--- src/rtl/mips_cpu_pkg.sv ---
// mips_cpu_pkg: state, instruction-class and mux-select encodings shared by the MIPS control path
package mips_cpu_pkg;
   typedef enum logic [2:0] {
      S_FETCH  = 3'd0,
      S_DECODE = 3'd1,
      S_EXEC   = 3'd2,
      S_MEM    = 3'd3,
      S_WB     = 3'd4,
      S_HALT   = 3'd5
   } state_t;
   typedef enum logic [3:0] {
      C_RTYPE, C_ITYPE, C_LOAD, C_STORE, C_BRANCH, C_JUMP, C_JAL, C_JR, C_INVALID
   } cls_t;
   localparam logic [5:0] OP_RTYPE = 6'h00, OP_J = 6'h02, OP_JAL = 6'h03, OP_BEQ = 6'h04,
                          OP_BNE = 6'h05, OP_ADDIU = 6'h09, OP_SLTI = 6'h0a, OP_SLTIU = 6'h0b,
                          OP_ANDI = 6'h0c, OP_ORI = 6'h0d, OP_XORI = 6'h0e, OP_LUI = 6'h0f,
                          OP_LW = 6'h23, OP_SW = 6'h2b;
   localparam logic [5:0] FN_SLL = 6'h00, FN_SRL = 6'h02, FN_SRA = 6'h03, FN_JR = 6'h08,
                          FN_ADDU = 6'h21, FN_SUBU = 6'h23, FN_AND = 6'h24, FN_OR = 6'h25,
                          FN_XOR = 6'h26, FN_NOR = 6'h27, FN_SLT = 6'h2a, FN_SLTU = 6'h2b;
   localparam logic       PC_SRC_SEQ = 1'b0, PC_SRC_TGT = 1'b1;
   localparam logic [1:0] TGT_BRANCH = 2'd0, TGT_JUMP = 2'd1, TGT_RS = 2'd2;
   localparam logic [1:0] DST_RT = 2'd0, DST_RD = 2'd1, DST_R31 = 2'd2;
   localparam logic [1:0] WB_ALU = 2'd0, WB_MEM = 2'd1, WB_PC8 = 2'd2;
endpackage

--- src/rtl/mips_cpu_ctrl_fsm_if.sv ---
// mips_cpu_ctrl_fsm_if: instruction fields, memory handshake and datapath strobes of the control sequencer
interface mips_cpu_ctrl_fsm_if;
   logic [5:0] opcode;
   logic [5:0] funct;
   logic       sig_branch;
   logic       mem_waitrequest;
   logic       pc_zero;
   logic       active;
   logic       mem_read;
   logic       mem_write;
   logic       addr_sel;
   logic       ir_we;
   logic       pc_we;
   logic       pc_src;
   logic       tgt_we;
   logic [1:0] tgt_sel;
   logic       reg_we;
   logic [1:0] reg_dst;
   logic [1:0] wb_sel;
   logic       alu_b_sel;
   logic [2:0] state_o;
   modport master (
      input  opcode, funct, sig_branch, mem_waitrequest, pc_zero,
      output active, mem_read, mem_write, addr_sel, ir_we, pc_we, pc_src, tgt_we, tgt_sel,
             reg_we, reg_dst, wb_sel, alu_b_sel, state_o
   );
   modport slave (
      output opcode, funct, sig_branch, mem_waitrequest, pc_zero,
      input  active, mem_read, mem_write, addr_sel, ir_we, pc_we, pc_src, tgt_we, tgt_sel,
             reg_we, reg_dst, wb_sel, alu_b_sel, state_o
   );
endinterface

--- src/rtl/mips_cpu_ctrl_decode.sv ---
// mips_cpu_ctrl_decode: combinational opcode/funct classifier; anything unrecognised is C_INVALID (run as NOP)
module mips_cpu_ctrl_decode
   import mips_cpu_pkg::*;
(
   input  logic [5:0] i_opcode,
   input  logic [5:0] i_funct,
   output cls_t       o_cls
);
   always_comb begin
      o_cls = C_INVALID;
      case (i_opcode)
         OP_RTYPE:
            case (i_funct)
               FN_SLL, FN_SRL, FN_SRA, FN_ADDU, FN_SUBU, FN_AND, FN_OR,
               FN_XOR, FN_NOR, FN_SLT, FN_SLTU: o_cls = C_RTYPE;
               FN_JR:   o_cls = C_JR;
               default: o_cls = C_INVALID;
            endcase
         OP_ADDIU, OP_SLTI, OP_SLTIU, OP_ANDI, OP_ORI, OP_XORI, OP_LUI: o_cls = C_ITYPE;
         OP_LW:         o_cls = C_LOAD;
         OP_SW:         o_cls = C_STORE;
         OP_BEQ, OP_BNE: o_cls = C_BRANCH;
         OP_J:          o_cls = C_JUMP;
         OP_JAL:        o_cls = C_JAL;
         default:       o_cls = C_INVALID;
      endcase
   end
endmodule

--- src/rtl/mips_cpu_ctrl_fsm.sv ---
// mips_cpu_ctrl_fsm: multi-cycle FETCH/DECODE/EXEC/MEM/WB sequencer with wait states and halt at PC 0.
// Define MIPS_CPU_DELAY_SLOT_EN to redirect the PC one instruction late (branch delay slot).
module mips_cpu_ctrl_fsm
   import mips_cpu_pkg::*;
(
   input logic                  clk,
   input logic                  rst_n,
   mips_cpu_ctrl_fsm_if.master  bus
);
   state_t r_state;
   logic   r_taken;
   cls_t   w_cls;
   logic   w_taken, w_tgt_ok, w_pc_src;
   logic   w_f, w_e, w_m, w_w;
   mips_cpu_ctrl_decode u_decode (
      .i_opcode (bus.opcode),
      .i_funct  (bus.funct),
      .o_cls    (w_cls)
   );
   assign w_taken = (w_cls == C_BRANCH && bus.sig_branch) || w_cls inside {C_JUMP, C_JAL, C_JR};
   always_ff @(posedge clk) begin
      if (!rst_n) begin
         r_state <= S_FETCH;
         r_taken <= 1'b0;
      end else begin
         case (r_state)
            S_FETCH:  r_state <= bus.pc_zero ? S_HALT : (bus.mem_waitrequest ? S_FETCH : S_DECODE);
            S_DECODE: r_state <= S_EXEC;
            S_EXEC: begin
               r_state <= (w_cls inside {C_LOAD, C_STORE}) ? S_MEM : S_WB;
               r_taken <= w_taken;
            end
            S_MEM:    r_state <= bus.mem_waitrequest ? S_MEM : S_WB;
            S_WB:     r_state <= S_FETCH;
            default:  r_state <= S_HALT;
         endcase
      end
   end
`ifdef MIPS_CPU_DELAY_SLOT_EN
   logic r_pending;
   // a redirect recorded at WB is applied at the following instruction's WB
   always_ff @(posedge clk) begin
      if (!rst_n) r_pending <= 1'b0;
      else if (r_state == S_WB) r_pending <= !r_pending && r_taken;
   end
   assign w_tgt_ok = !r_pending;
   assign w_pc_src = r_pending;
`else
   assign w_tgt_ok = 1'b1;
   assign w_pc_src = r_taken;
`endif
   assign w_f = rst_n && r_state == S_FETCH && !bus.pc_zero;
   assign w_e = rst_n && r_state == S_EXEC;
   assign w_m = rst_n && r_state == S_MEM;
   assign w_w = rst_n && r_state == S_WB;
   assign bus.active    = rst_n && r_state != S_HALT;
   assign bus.mem_read  = w_f || (w_m && w_cls == C_LOAD);
   assign bus.mem_write = w_m && w_cls == C_STORE;
   assign bus.addr_sel  = w_m;
   assign bus.ir_we     = w_f && !bus.mem_waitrequest;
   assign bus.pc_we     = w_w;
   assign bus.pc_src    = (w_w && w_pc_src) ? PC_SRC_TGT : PC_SRC_SEQ;
   assign bus.tgt_we    = w_e && w_taken && w_tgt_ok;
   assign bus.tgt_sel   = !w_e ? TGT_BRANCH : w_cls == C_JR ? TGT_RS :
                          (w_cls inside {C_JUMP, C_JAL}) ? TGT_JUMP : TGT_BRANCH;
   assign bus.alu_b_sel = w_e && w_cls inside {C_ITYPE, C_LOAD, C_STORE};
   assign bus.reg_we    = w_w && w_cls inside {C_RTYPE, C_ITYPE, C_LOAD, C_JAL};
   assign bus.reg_dst   = !w_w ? DST_RT : w_cls == C_RTYPE ? DST_RD : w_cls == C_JAL ? DST_R31 : DST_RT;
   assign bus.wb_sel    = !w_w ? WB_ALU : w_cls == C_LOAD ? WB_MEM : w_cls == C_JAL ? WB_PC8 : WB_ALU;
   assign bus.state_o   = rst_n ? r_state : S_FETCH;
endmodule
--- src/flat_wrapper.sv ---
// flat-port wrapper written by rule: the top's interface ports become plain ports
module mips_cpu_ctrl_fsm_flat import mips_cpu_pkg::*;
  (clk, rst_n, bus_opcode, bus_funct, bus_sig_branch, bus_mem_waitrequest, bus_pc_zero, bus_active, bus_mem_read, bus_mem_write, bus_addr_sel, bus_ir_we, bus_pc_we, bus_pc_src, bus_tgt_we, bus_tgt_sel, bus_reg_we, bus_reg_dst, bus_wb_sel, bus_alu_b_sel, bus_state_o);
  mips_cpu_ctrl_fsm_if bus_i ();
  input logic clk;
  input logic rst_n;
  input wire logic [$bits(bus_i.opcode)-1:0] bus_opcode;
  input wire logic [$bits(bus_i.funct)-1:0] bus_funct;
  input wire logic [$bits(bus_i.sig_branch)-1:0] bus_sig_branch;
  input wire logic [$bits(bus_i.mem_waitrequest)-1:0] bus_mem_waitrequest;
  input wire logic [$bits(bus_i.pc_zero)-1:0] bus_pc_zero;
  output wire logic [$bits(bus_i.active)-1:0] bus_active;
  output wire logic [$bits(bus_i.mem_read)-1:0] bus_mem_read;
  output wire logic [$bits(bus_i.mem_write)-1:0] bus_mem_write;
  output wire logic [$bits(bus_i.addr_sel)-1:0] bus_addr_sel;
  output wire logic [$bits(bus_i.ir_we)-1:0] bus_ir_we;
  output wire logic [$bits(bus_i.pc_we)-1:0] bus_pc_we;
  output wire logic [$bits(bus_i.pc_src)-1:0] bus_pc_src;
  output wire logic [$bits(bus_i.tgt_we)-1:0] bus_tgt_we;
  output wire logic [$bits(bus_i.tgt_sel)-1:0] bus_tgt_sel;
  output wire logic [$bits(bus_i.reg_we)-1:0] bus_reg_we;
  output wire logic [$bits(bus_i.reg_dst)-1:0] bus_reg_dst;
  output wire logic [$bits(bus_i.wb_sel)-1:0] bus_wb_sel;
  output wire logic [$bits(bus_i.alu_b_sel)-1:0] bus_alu_b_sel;
  output wire logic [$bits(bus_i.state_o)-1:0] bus_state_o;
  assign bus_i.opcode = bus_opcode;
  assign bus_i.funct = bus_funct;
  assign bus_i.sig_branch = bus_sig_branch;
  assign bus_i.mem_waitrequest = bus_mem_waitrequest;
  assign bus_i.pc_zero = bus_pc_zero;
  assign bus_active = bus_i.active;
  assign bus_mem_read = bus_i.mem_read;
  assign bus_mem_write = bus_i.mem_write;
  assign bus_addr_sel = bus_i.addr_sel;
  assign bus_ir_we = bus_i.ir_we;
  assign bus_pc_we = bus_i.pc_we;
  assign bus_pc_src = bus_i.pc_src;
  assign bus_tgt_we = bus_i.tgt_we;
  assign bus_tgt_sel = bus_i.tgt_sel;
  assign bus_reg_we = bus_i.reg_we;
  assign bus_reg_dst = bus_i.reg_dst;
  assign bus_wb_sel = bus_i.wb_sel;
  assign bus_alu_b_sel = bus_i.alu_b_sel;
  assign bus_state_o = bus_i.state_o;
  mips_cpu_ctrl_fsm u_core (.clk(clk), .rst_n(rst_n), .bus(bus_i));
endmodule
--- config.mk ---
export PLATFORM = asap7
export DESIGN_NAME = mips_cpu_ctrl_fsm_flat
export DESIGN_NICKNAME = d
export VERILOG_FILES = /design/src/rtl/mips_cpu_pkg.sv /design/src/rtl/mips_cpu_ctrl_fsm_if.sv /design/src/rtl/mips_cpu_ctrl_decode.sv /design/src/rtl/mips_cpu_ctrl_fsm.sv /design/src/flat_wrapper.sv
export SDC_FILE = /design/constraint.sdc
export NUM_CORES = 1
export LEC_CHECK = 0
export BUFFER_PORTS_ARGS = -buffer_cell BUFx2_ASAP7_75t_R
export CORE_UTILIZATION = 53
export CORNER = BC
export CTS_BUF_LIST = BUFx8_ASAP7_75t_R BUFx16f_ASAP7_75t_R
export DETAILED_ROUTE_END_ITERATION = 8
export PLACE_DENSITY_LB_ADDON = 0.1
export SETUP_SLACK_MARGIN = 50.0
export SLEW_MARGIN = 0
export SYNTH_ARGS = -nofsm -noshare
export SYNTH_HDL_FRONTEND = slang
export SYNTH_SLANG_ARGS = --single-unit
--- constraint.sdc ---
# times in ps, capacitances in fF
create_clock -name clk -period 500 [get_ports clk]
set_clock_uncertainty 15 [all_clocks]
set_input_delay 25 -clock clk [delete_from_list [all_inputs] [get_ports clk]]
set_output_delay 25 -clock clk [all_outputs]
set_load 3 [all_outputs]
==> results.toml, run 1 <==
[global_routing]
global_route.usage.m4_pct = 3.17
m2_usage_pct = 16.3
global_route.usage.total_pct = 7.11
grtUsagem3_pct = 13.0
grt_most_used_layer = "M2"
grt_max_degree = 11
globalRouteOverflowTotal = 0
number_of_global_route_vias_before_repair = 998
first_pass_grt_wire_length_um = 408

[floorplanning]
die_h_um = 6.55
floorplan.die_area_um2 = 43.0
number_of_rows_created_at_floorplan = 16
fp.dieW_um = 6.55
core-area_um2 = 19.4
initial_utilization_pct = 56.8
num_io_pins = 36

[clock_tree]
cts_max_path_buffers = 2
worstSkewPairLatency_ps = 30
clk_root_buffer_cell = "BUFx8_ASAP7_75t_R"
path_clk_slew_ps = 7
cts.hold.buffers_added = 0
clock_sink_count = 4
htree_num_levels = 1
cts.repair_timing.setup_buffer_count = 0
cts_inserted_buffers = 3
cts_tree = "built"
cts.repair.resized = 0

[logic_synthesis]
post_synthesis_sequential_area_ratio_pct = 10.6
synthesis.yosys.warnings = 1
synth_top_area_share_pct = 10.6
synth_top_area_cell = "DFFHQNx1_ASAP7_75t_R"
synthesized_area_um2 = 11.0
gate_count_after_technology_mapping = 105
synth-seq-cells = 4
post_synthesis_area_per_instance_um2 = 0.105
postSynthNetCount = 122
synth.lib_cells_used.distinct = 35
synth-main-ff-cell = "DFFHQNx1_ASAP7_75t_R"
asyncSetResetFlopFracSynth_pct = 0
synthTopCellsByArea = "DFFHQNx1_ASAP7_75t_R 11%, AND3x1_ASAP7_75t_R 8.8%, OA211x2_ASAP7_75t_R 8.5%"

[drt]
drt_drc_violations_left = 0
drt-initial-drc-count = 12
detailroute.wirelength.m3_um = 112
wl_per_cell_um = 1.47
drtPass1Iterations = 2
routed-via-count = 1047
dr_wl_m4_um = 29
totalWireLength_um = 242
ant_nets = 0
wirelength_m2_um = 90
routed_via_density = 6.35

[critical_path]
worst_setup_path_startpoint = "u_core.r_state[2]$_SDFF_PN0_"
worst_r2r_path_depth = 5
cp_num_buf_inv = 2
cp_top_family = "flip-flops"
regToRegEndpoint = "u_core.r_taken$_SDFFE_PN0P_"
timing.critical_path.arrival_ps = 203
cp_cell_sequence = "INVx4 -> AND2x4 -> AND3x2 -> OA211x2 -> AO21x2 -> BUFx2"
critical_path.reg2reg.startpoint = "u_core.r_state[1]$_SDFF_PN0_"
largest_fanout_on_the_critical_path = 9
critPathMaxStageDelay_ps = 59
capturing_element_of_the_worst_setup_path = "bus_reg_we"
cp_slowest_cell = "DFFHQNx1_ASAP7_75t_R"
worstSetupPathType = "flip-flop to output port"
r2r_slack_ps = 321
worst_setup_path_end_kind = "output port"
cp.required_ps = 460
cp_num_cells = 6
startpoint_type = "flip-flop"

[worst_hold_path]
min_path_type = "input port to flip-flop"
whs_path_depth = 2
hp-start = "rst_n"

[place]
post-dp-hpwl_um = 206
port_buffers = 35
pre_cts_slack_ps = 282
gp_congestion = 0.480
placedCellCount = 162

[sta]
setup-tns-final_ps = 0
fmaxAchievable_ghz = 4.12
grt_setup_unrepaired = "false"
min_period_over_period_pct = 48.6
worst_pin_slew_ps = 60.3
timing.final.setup_violations = 0
tightest_slew_margin_relative_to_the_limit_pct = 81.2
finalWorstPathRequiredPeriod_ps = 243
maxSlewViolCount = 0
setup_slack_ps = 257
final-hold-violation-count = 0

[pwr]
p_leak_nw = 9.13
power.ir.vdd_worst_mv = 3.90
fin_total_pwr_mw = 0.0954
power_density_nw_per_um2 = 6890

[cells_and_area]
final_core_util_pct = 71.5
stdcell_count = 165
num_antenna_cells = 0
drive_above_1_share_pct = 54.1
areaGrowthSynthToFinish_pct = 26.0
design.final.nets = 152
fill_cell_instance_count_of_the_final_layout = 134

[status]
status = "completed"

[run]
max_capacitance_violation_total = 0
==> state kept, by name, indices dropped and copies added (netlist names) <==
signal / flops
u_core.r_taken: 1
u_core.r_state: 3
==> worst min path at each step <==
stage | endpoint | slack, ps
after global routing | u_core.r_state[2]$_SDFF_PN0_ | 5
final | u_core.r_state[2]$_SDFF_PN0_ | 5
after global placement | u_core.r_taken$_SDFFE_PN0P_ | 32
after CTS | u_core.r_state[2]$_SDFF_PN0_ | 4
after detailed placement | u_core.r_taken$_SDFFE_PN0P_ | 32
after floorplan | u_core.r_state[2]$_SDFF_PN0_ | 30
==> placed cells by master, fill, tap and decap left out, drive strengths merged <==
master / n
OR5: 2
AO221: 1
NAND3: 1
OR4: 2
DFFHQN: 4
AND5: 3
AND3: 12
NOR2: 2
OAI21: 1
NOR3: 2
INV: 17
AOI21: 1
NAND2: 3
OR2: 2
AO21: 4
OR3: 8
AO32: 3
OA211: 8
AND4: 3
BUF: 38
OA21: 7
XNOR2: 1
AND2: 8
==> power breakdown <==
part	internal [mW]	switching, mW
clock network	0.0269	0.00572
registers	0.0161	0.00599
logic	0.0211	0.0195
==> stage by stage <==
stage	instance area (µm²)	hold WS, ps
2_1_floorplan	11.0	29.9
3_3_place_gp	13.3	32.5
3_5_place_dp	13.3	32.0
4_1_cts	13.9	4.25
5_1_grt	13.9	5.02
6_report	13.9	5.35
==> synthesized netlist by cell type (2+ instances only) <==
| cell type | instances |
|---|---|
| INVx2_ASAP7_75t_R | 2 |
| AND3x1_ASAP7_75t_R | 11 |
| AND4x1_ASAP7_75t_R | 3 |
| AND5x1_ASAP7_75t_R | 3 |
| OR3x1_ASAP7_75t_R | 7 |
| OA211x2_ASAP7_75t_R | 8 |
| OA21x2_ASAP7_75t_R | 7 |
| AO32x1_ASAP7_75t_R | 3 |
| NOR2x1_ASAP7_75t_R | 2 |
| NAND2x1_ASAP7_75t_R | 3 |
| AO21x1_ASAP7_75t_R | 3 |
| AND2x2_ASAP7_75t_R | 7 |
| INVx1_ASAP7_75t_R | 14 |
| DFFHQNx1_ASAP7_75t_R | 4 |
| OR4x1_ASAP7_75t_R | 2 |
| BUFx2_ASAP7_75t_R | 3 |
| BUFx6f_ASAP7_75t_R | 5 |
==> routing by layer <==
layer | part of all wire (%) | vias up
M1 | - | 433
M2 | 37 | 532
M3 | 46 | 66
M4 | 12 | 16
M5 | 4.5 | 0
M6 | 0 | 0
M7 | 0 | -
==> final cells by class <==
class | instances | area, µm² | share of cell area [%]
clock buffers | 3 | 0.525 | 3.79
repair buffers | 35 | 2.55 | 18.4
flip-flops and latches | 4 | 1.17 | 8.42
multi-input cells | 74 | 7.86 | 56.7
well taps | 32 | 0.933 | 6.74
inverters | 17 | 0.816 | 5.89
==> cells by family after synthesis <==
family | after synthesis | share of synthesized area, %
buf+inv | 27 | 17.9
simple gates | 48 | 45.1
flops | 4 | 10.6
xor+xnor | 1 | 1.46
compound gates | 25 | 24.9
(Power assumes the default switching activity.)
==> inputs of run 2 (changes only) <==
Settings changed: ABC_AREA from default to 1, CORE_UTILIZATION 53 to 50.
Clock period 500 ps to 230 ps, I/O delays scaled along.
==> run 2 against run 1 <==
Critical path depth did not move. Via count rose by 3.8%. Register-to-register slack got worse by 260 ps. Worst hold slack got worse by 2.7 ps. First-iteration DRC count rose by 67%. Sequential power rose by 72%. Cell count rose by 18%. Synthesized area rose by 8.8%. Total power rose by 130%. Design area rose by 33%. Wire length rose by 20%. Synthesized cell count rose by 3.8%. Critical path type unchanged. Critical endpoint is now bus_wb_sel[0].
==> results.toml, run 2 <==
[status]
status = "completed"

[floorplanning]
floorplan.die_area_um2 = 47.5
initial_utilization_pct = 53.6
number_of_rows_created_at_floorplan = 17
die_h_um = 6.89
fp.dieW_um = 6.89
num_io_pins = 36
core-area_um2 = 22.3

[cells_and_area]
layout_commonest_cell = "BUFx2_ASAP7_75t_R"
final_cell_mix = "28 x BUFx2_ASAP7_75t_R, 19 x BUFx3_ASAP7_75t_R, 15 x NOR2x1_ASAP7_75t_R"
top_reg_by_flops = "u_core.r_state"
drive_above_1_share_pct = 62.1
stdcell_count = 195
flip_flop_count_of_the_largest_register_after_layout = 3
num_antenna_cells = 0
areaGrowthSynthToFinish_pct = 53.7
biggestRegsByFlops = "u_core.r_state x3, u_core.r_taken x1"
design.final.nets = 180

[logic_synthesis]
synth-main-ff-cell = "DFFHQNx1_ASAP7_75t_R"
gate_count_after_technology_mapping = 109
synthesis.yosys.warnings = 1
synth.lib_cells_used.distinct = 30
synth_top_area_share_pct = 11.0
synth_top_area_cell = "NOR2x1_ASAP7_75t_R"
synthTopCellsByArea = "NOR2x1_ASAP7_75t_R 11%, DFFHQNx1_ASAP7_75t_R 9.8%, NOR2x2_ASAP7_75t_R 8.5%"
synthesized_area_um2 = 12.0
synth-seq-cells = 4
post_synthesis_sequential_area_ratio_pct = 9.76
synth_common_cells = "15 x NOR2x1_ASAP7_75t_R, 11 x INVx1_ASAP7_75t_R, 8 x AND3x1_ASAP7_75t_R"
post_synthesis_area_per_instance_um2 = 0.110
postSynthNetCount = 126
asyncSetResetFlopFracSynth_pct = 0
synthMostInstantiatedCell = "NOR2x1_ASAP7_75t_R"

[critical_path]
cp_cell_sequence = "BUFx6f -> NOR2x2 -> AND2x4 -> AND3x4 -> AND3x1 -> BUFx3"
startpoint_type = "flip-flop"
worst_r2r_path_depth = 7
worstSetupPathType = "flip-flop to output port"
cp_num_buf_inv = 2
worst_setup_path_end_kind = "output port"
critPathMaxStageDelay_ps = 44
timing.critical_path.arrival_ps = 173
largest_fanout_on_the_critical_path = 3
cp_slowest_cell = "DFFHQNx2_ASAP7_75t_R"
cp_num_cells = 6
cp_top_family = "simple AND/OR/NAND/NOR gates"
cp.required_ps = 204

[place]
port_buffers = 35
post-dp-hpwl_um = 204
pre_cts_slack_ps = 36.8
gp_congestion = 0.484
placedCellCount = 175

[sta]
grt_setup_unrepaired = "true"
fmaxAchievable_ghz = 5.00
final-hold-violation-count = 0
worst_pin_slew_ps = 45.1
tightest_slew_margin_relative_to_the_limit_pct = 85.9
setup_slack_ps = 30.2
finalWorstPathRequiredPeriod_ps = 200
setup-tns-final_ps = 0
min_period_over_period_pct = 86.9
maxSlewViolCount = 0
timing.final.setup_violations = 0

[worst_hold_path]
min_path_type = "input port to flip-flop"
whs_path_depth = 3

[global_routing]
number_of_global_route_vias_before_repair = 1093
globalRouteOverflowTotal = 0
global_route.usage.total_pct = 7.71
first_pass_grt_wire_length_um = 480
grt_max_degree = 7

[clock_tree]
htree_num_levels = 1
cts_inserted_buffers = 3
cts_max_path_buffers = 2
clock_sink_count = 4
clk_root_buffer_cell = "BUFx8_ASAP7_75t_R"
worstSkewPairLatency_ps = 30
cts_tree = "built"
path_clk_slew_ps = 7

[drt]
drt-initial-drc-count = 20
totalWireLength_um = 291
ant_nets = 0
wl_per_cell_um = 1.49
drt_drc_violations_left = 0
drtPass1Iterations = 2
routed_via_density = 5.57
routed-via-count = 1087

[pwr]
p_leak_nw = 13.1
power.ir.vdd_worst_mv = 7.48
power_density_nw_per_um2 = 12200

[run]
max_capacitance_violation_total = 0
## run 2: cell count changes after synthesis, moves of 5 or more
cell and delta:
NAND2x2_ASAP7_75t_R +5, NOR2x1_ASAP7_75t_R +13, NOR2x2_ASAP7_75t_R +7, OA211x2_ASAP7_75t_R -8, OR3x1_ASAP7_75t_R -6
## run 2: cell families (layout without fill, tap and decap cells)
family,count (synthesis),count (layout),share of synthesized area (%)
AOI/OAI and AO/OA,20,20,20.1
buffers and inverters,22,74,10.7
DFF,4,4,9.76
xor gates and xnor gates,1,1,1.34
and+or+nand+nor,62,62,58.0
## run 2: cell type report
type / instances / area, µm²
Fill cell: 114 / 3.94
Inverter: 19 / 1.01
Clock buffer: 3 / 0.525
Multi-Input combinational cell: 83 / 10.2
Tap cell: 34 / 0.991
Timing Repair Buffer: 52 / 4.43
Sequential cell: 4 / 1.20
## run 2: where the power goes
group	switching, mW	internal (mW)	total, mW
Combinational	0.0577	0.0566	0.114
Clock	0.0129	0.0586	0.0715
Sequential	0.00437	0.0337	0.0380
## run 2: worst register-to-register path: stages, from the launching register on
cell                  delay, ps
DFFHQNx2_ASAP7_75t_R         43
BUFx6f_ASAP7_75t_R           16
BUFx6f_ASAP7_75t_R           12
BUFx3_ASAP7_75t_R            14
AND3x1_ASAP7_75t_R           23
AOI22x1_ASAP7_75t_R          15
AOI21x1_ASAP7_75t_R          10
BUFx2_ASAP7_75t_R            14
## run 2: metrics by stage
step	util [%]	total power, mW	area (µm²)	hold slack [ps]
floorplan	-	0.100	12.0	-3.27
global placement	68.2	0.117	15.2	16.1
detailed placement	68.2	0.118	15.2	16.1
CTS	77.8	0.214	17.4	2.56
global route	82.4	0.229	18.4	2.68
finish	82.4	0.224	18.4	2.69
## run 2: timing repair
action | CTS | global route
setup endpoints to repair | 12 | 13
pin swaps | 5 | 7
gates resized for setup | 19 | 11
setup buffers | 8 | 4
endpoints found under the hold margin | 4 | 0
hold buffers | 5 | 0
## run 2: worst paths after layout
path                                start                      endpoint  slack, ps
max          u_core.r_state[2]$_SDFF_PN0_                 bus_wb_sel[0]         30
min                           bus_pc_zero  u_core.r_state[2]$_SDFF_PN0_          3
max reg2reg  u_core.r_state[2]$_SDFF_PN0_  u_core.r_state[0]$_SDFF_PN0_         60
min reg2reg   u_core.r_taken$_SDFFE_PN0P_   u_core.r_taken$_SDFFE_PN0P_         34
## run 2: per-layer routing
layer  GRT usage [%]  share of wire [%]  wire (µm)  up-vias
M1                 -                  -          -      457
M2              15.6                 34         98      551
M3              15.8                 53        155       64
M4              3.34                9.6         28       15
M5              2.80                3.1          9        0
M6                 0                  0          0        0
M7                 0                  0          0        -
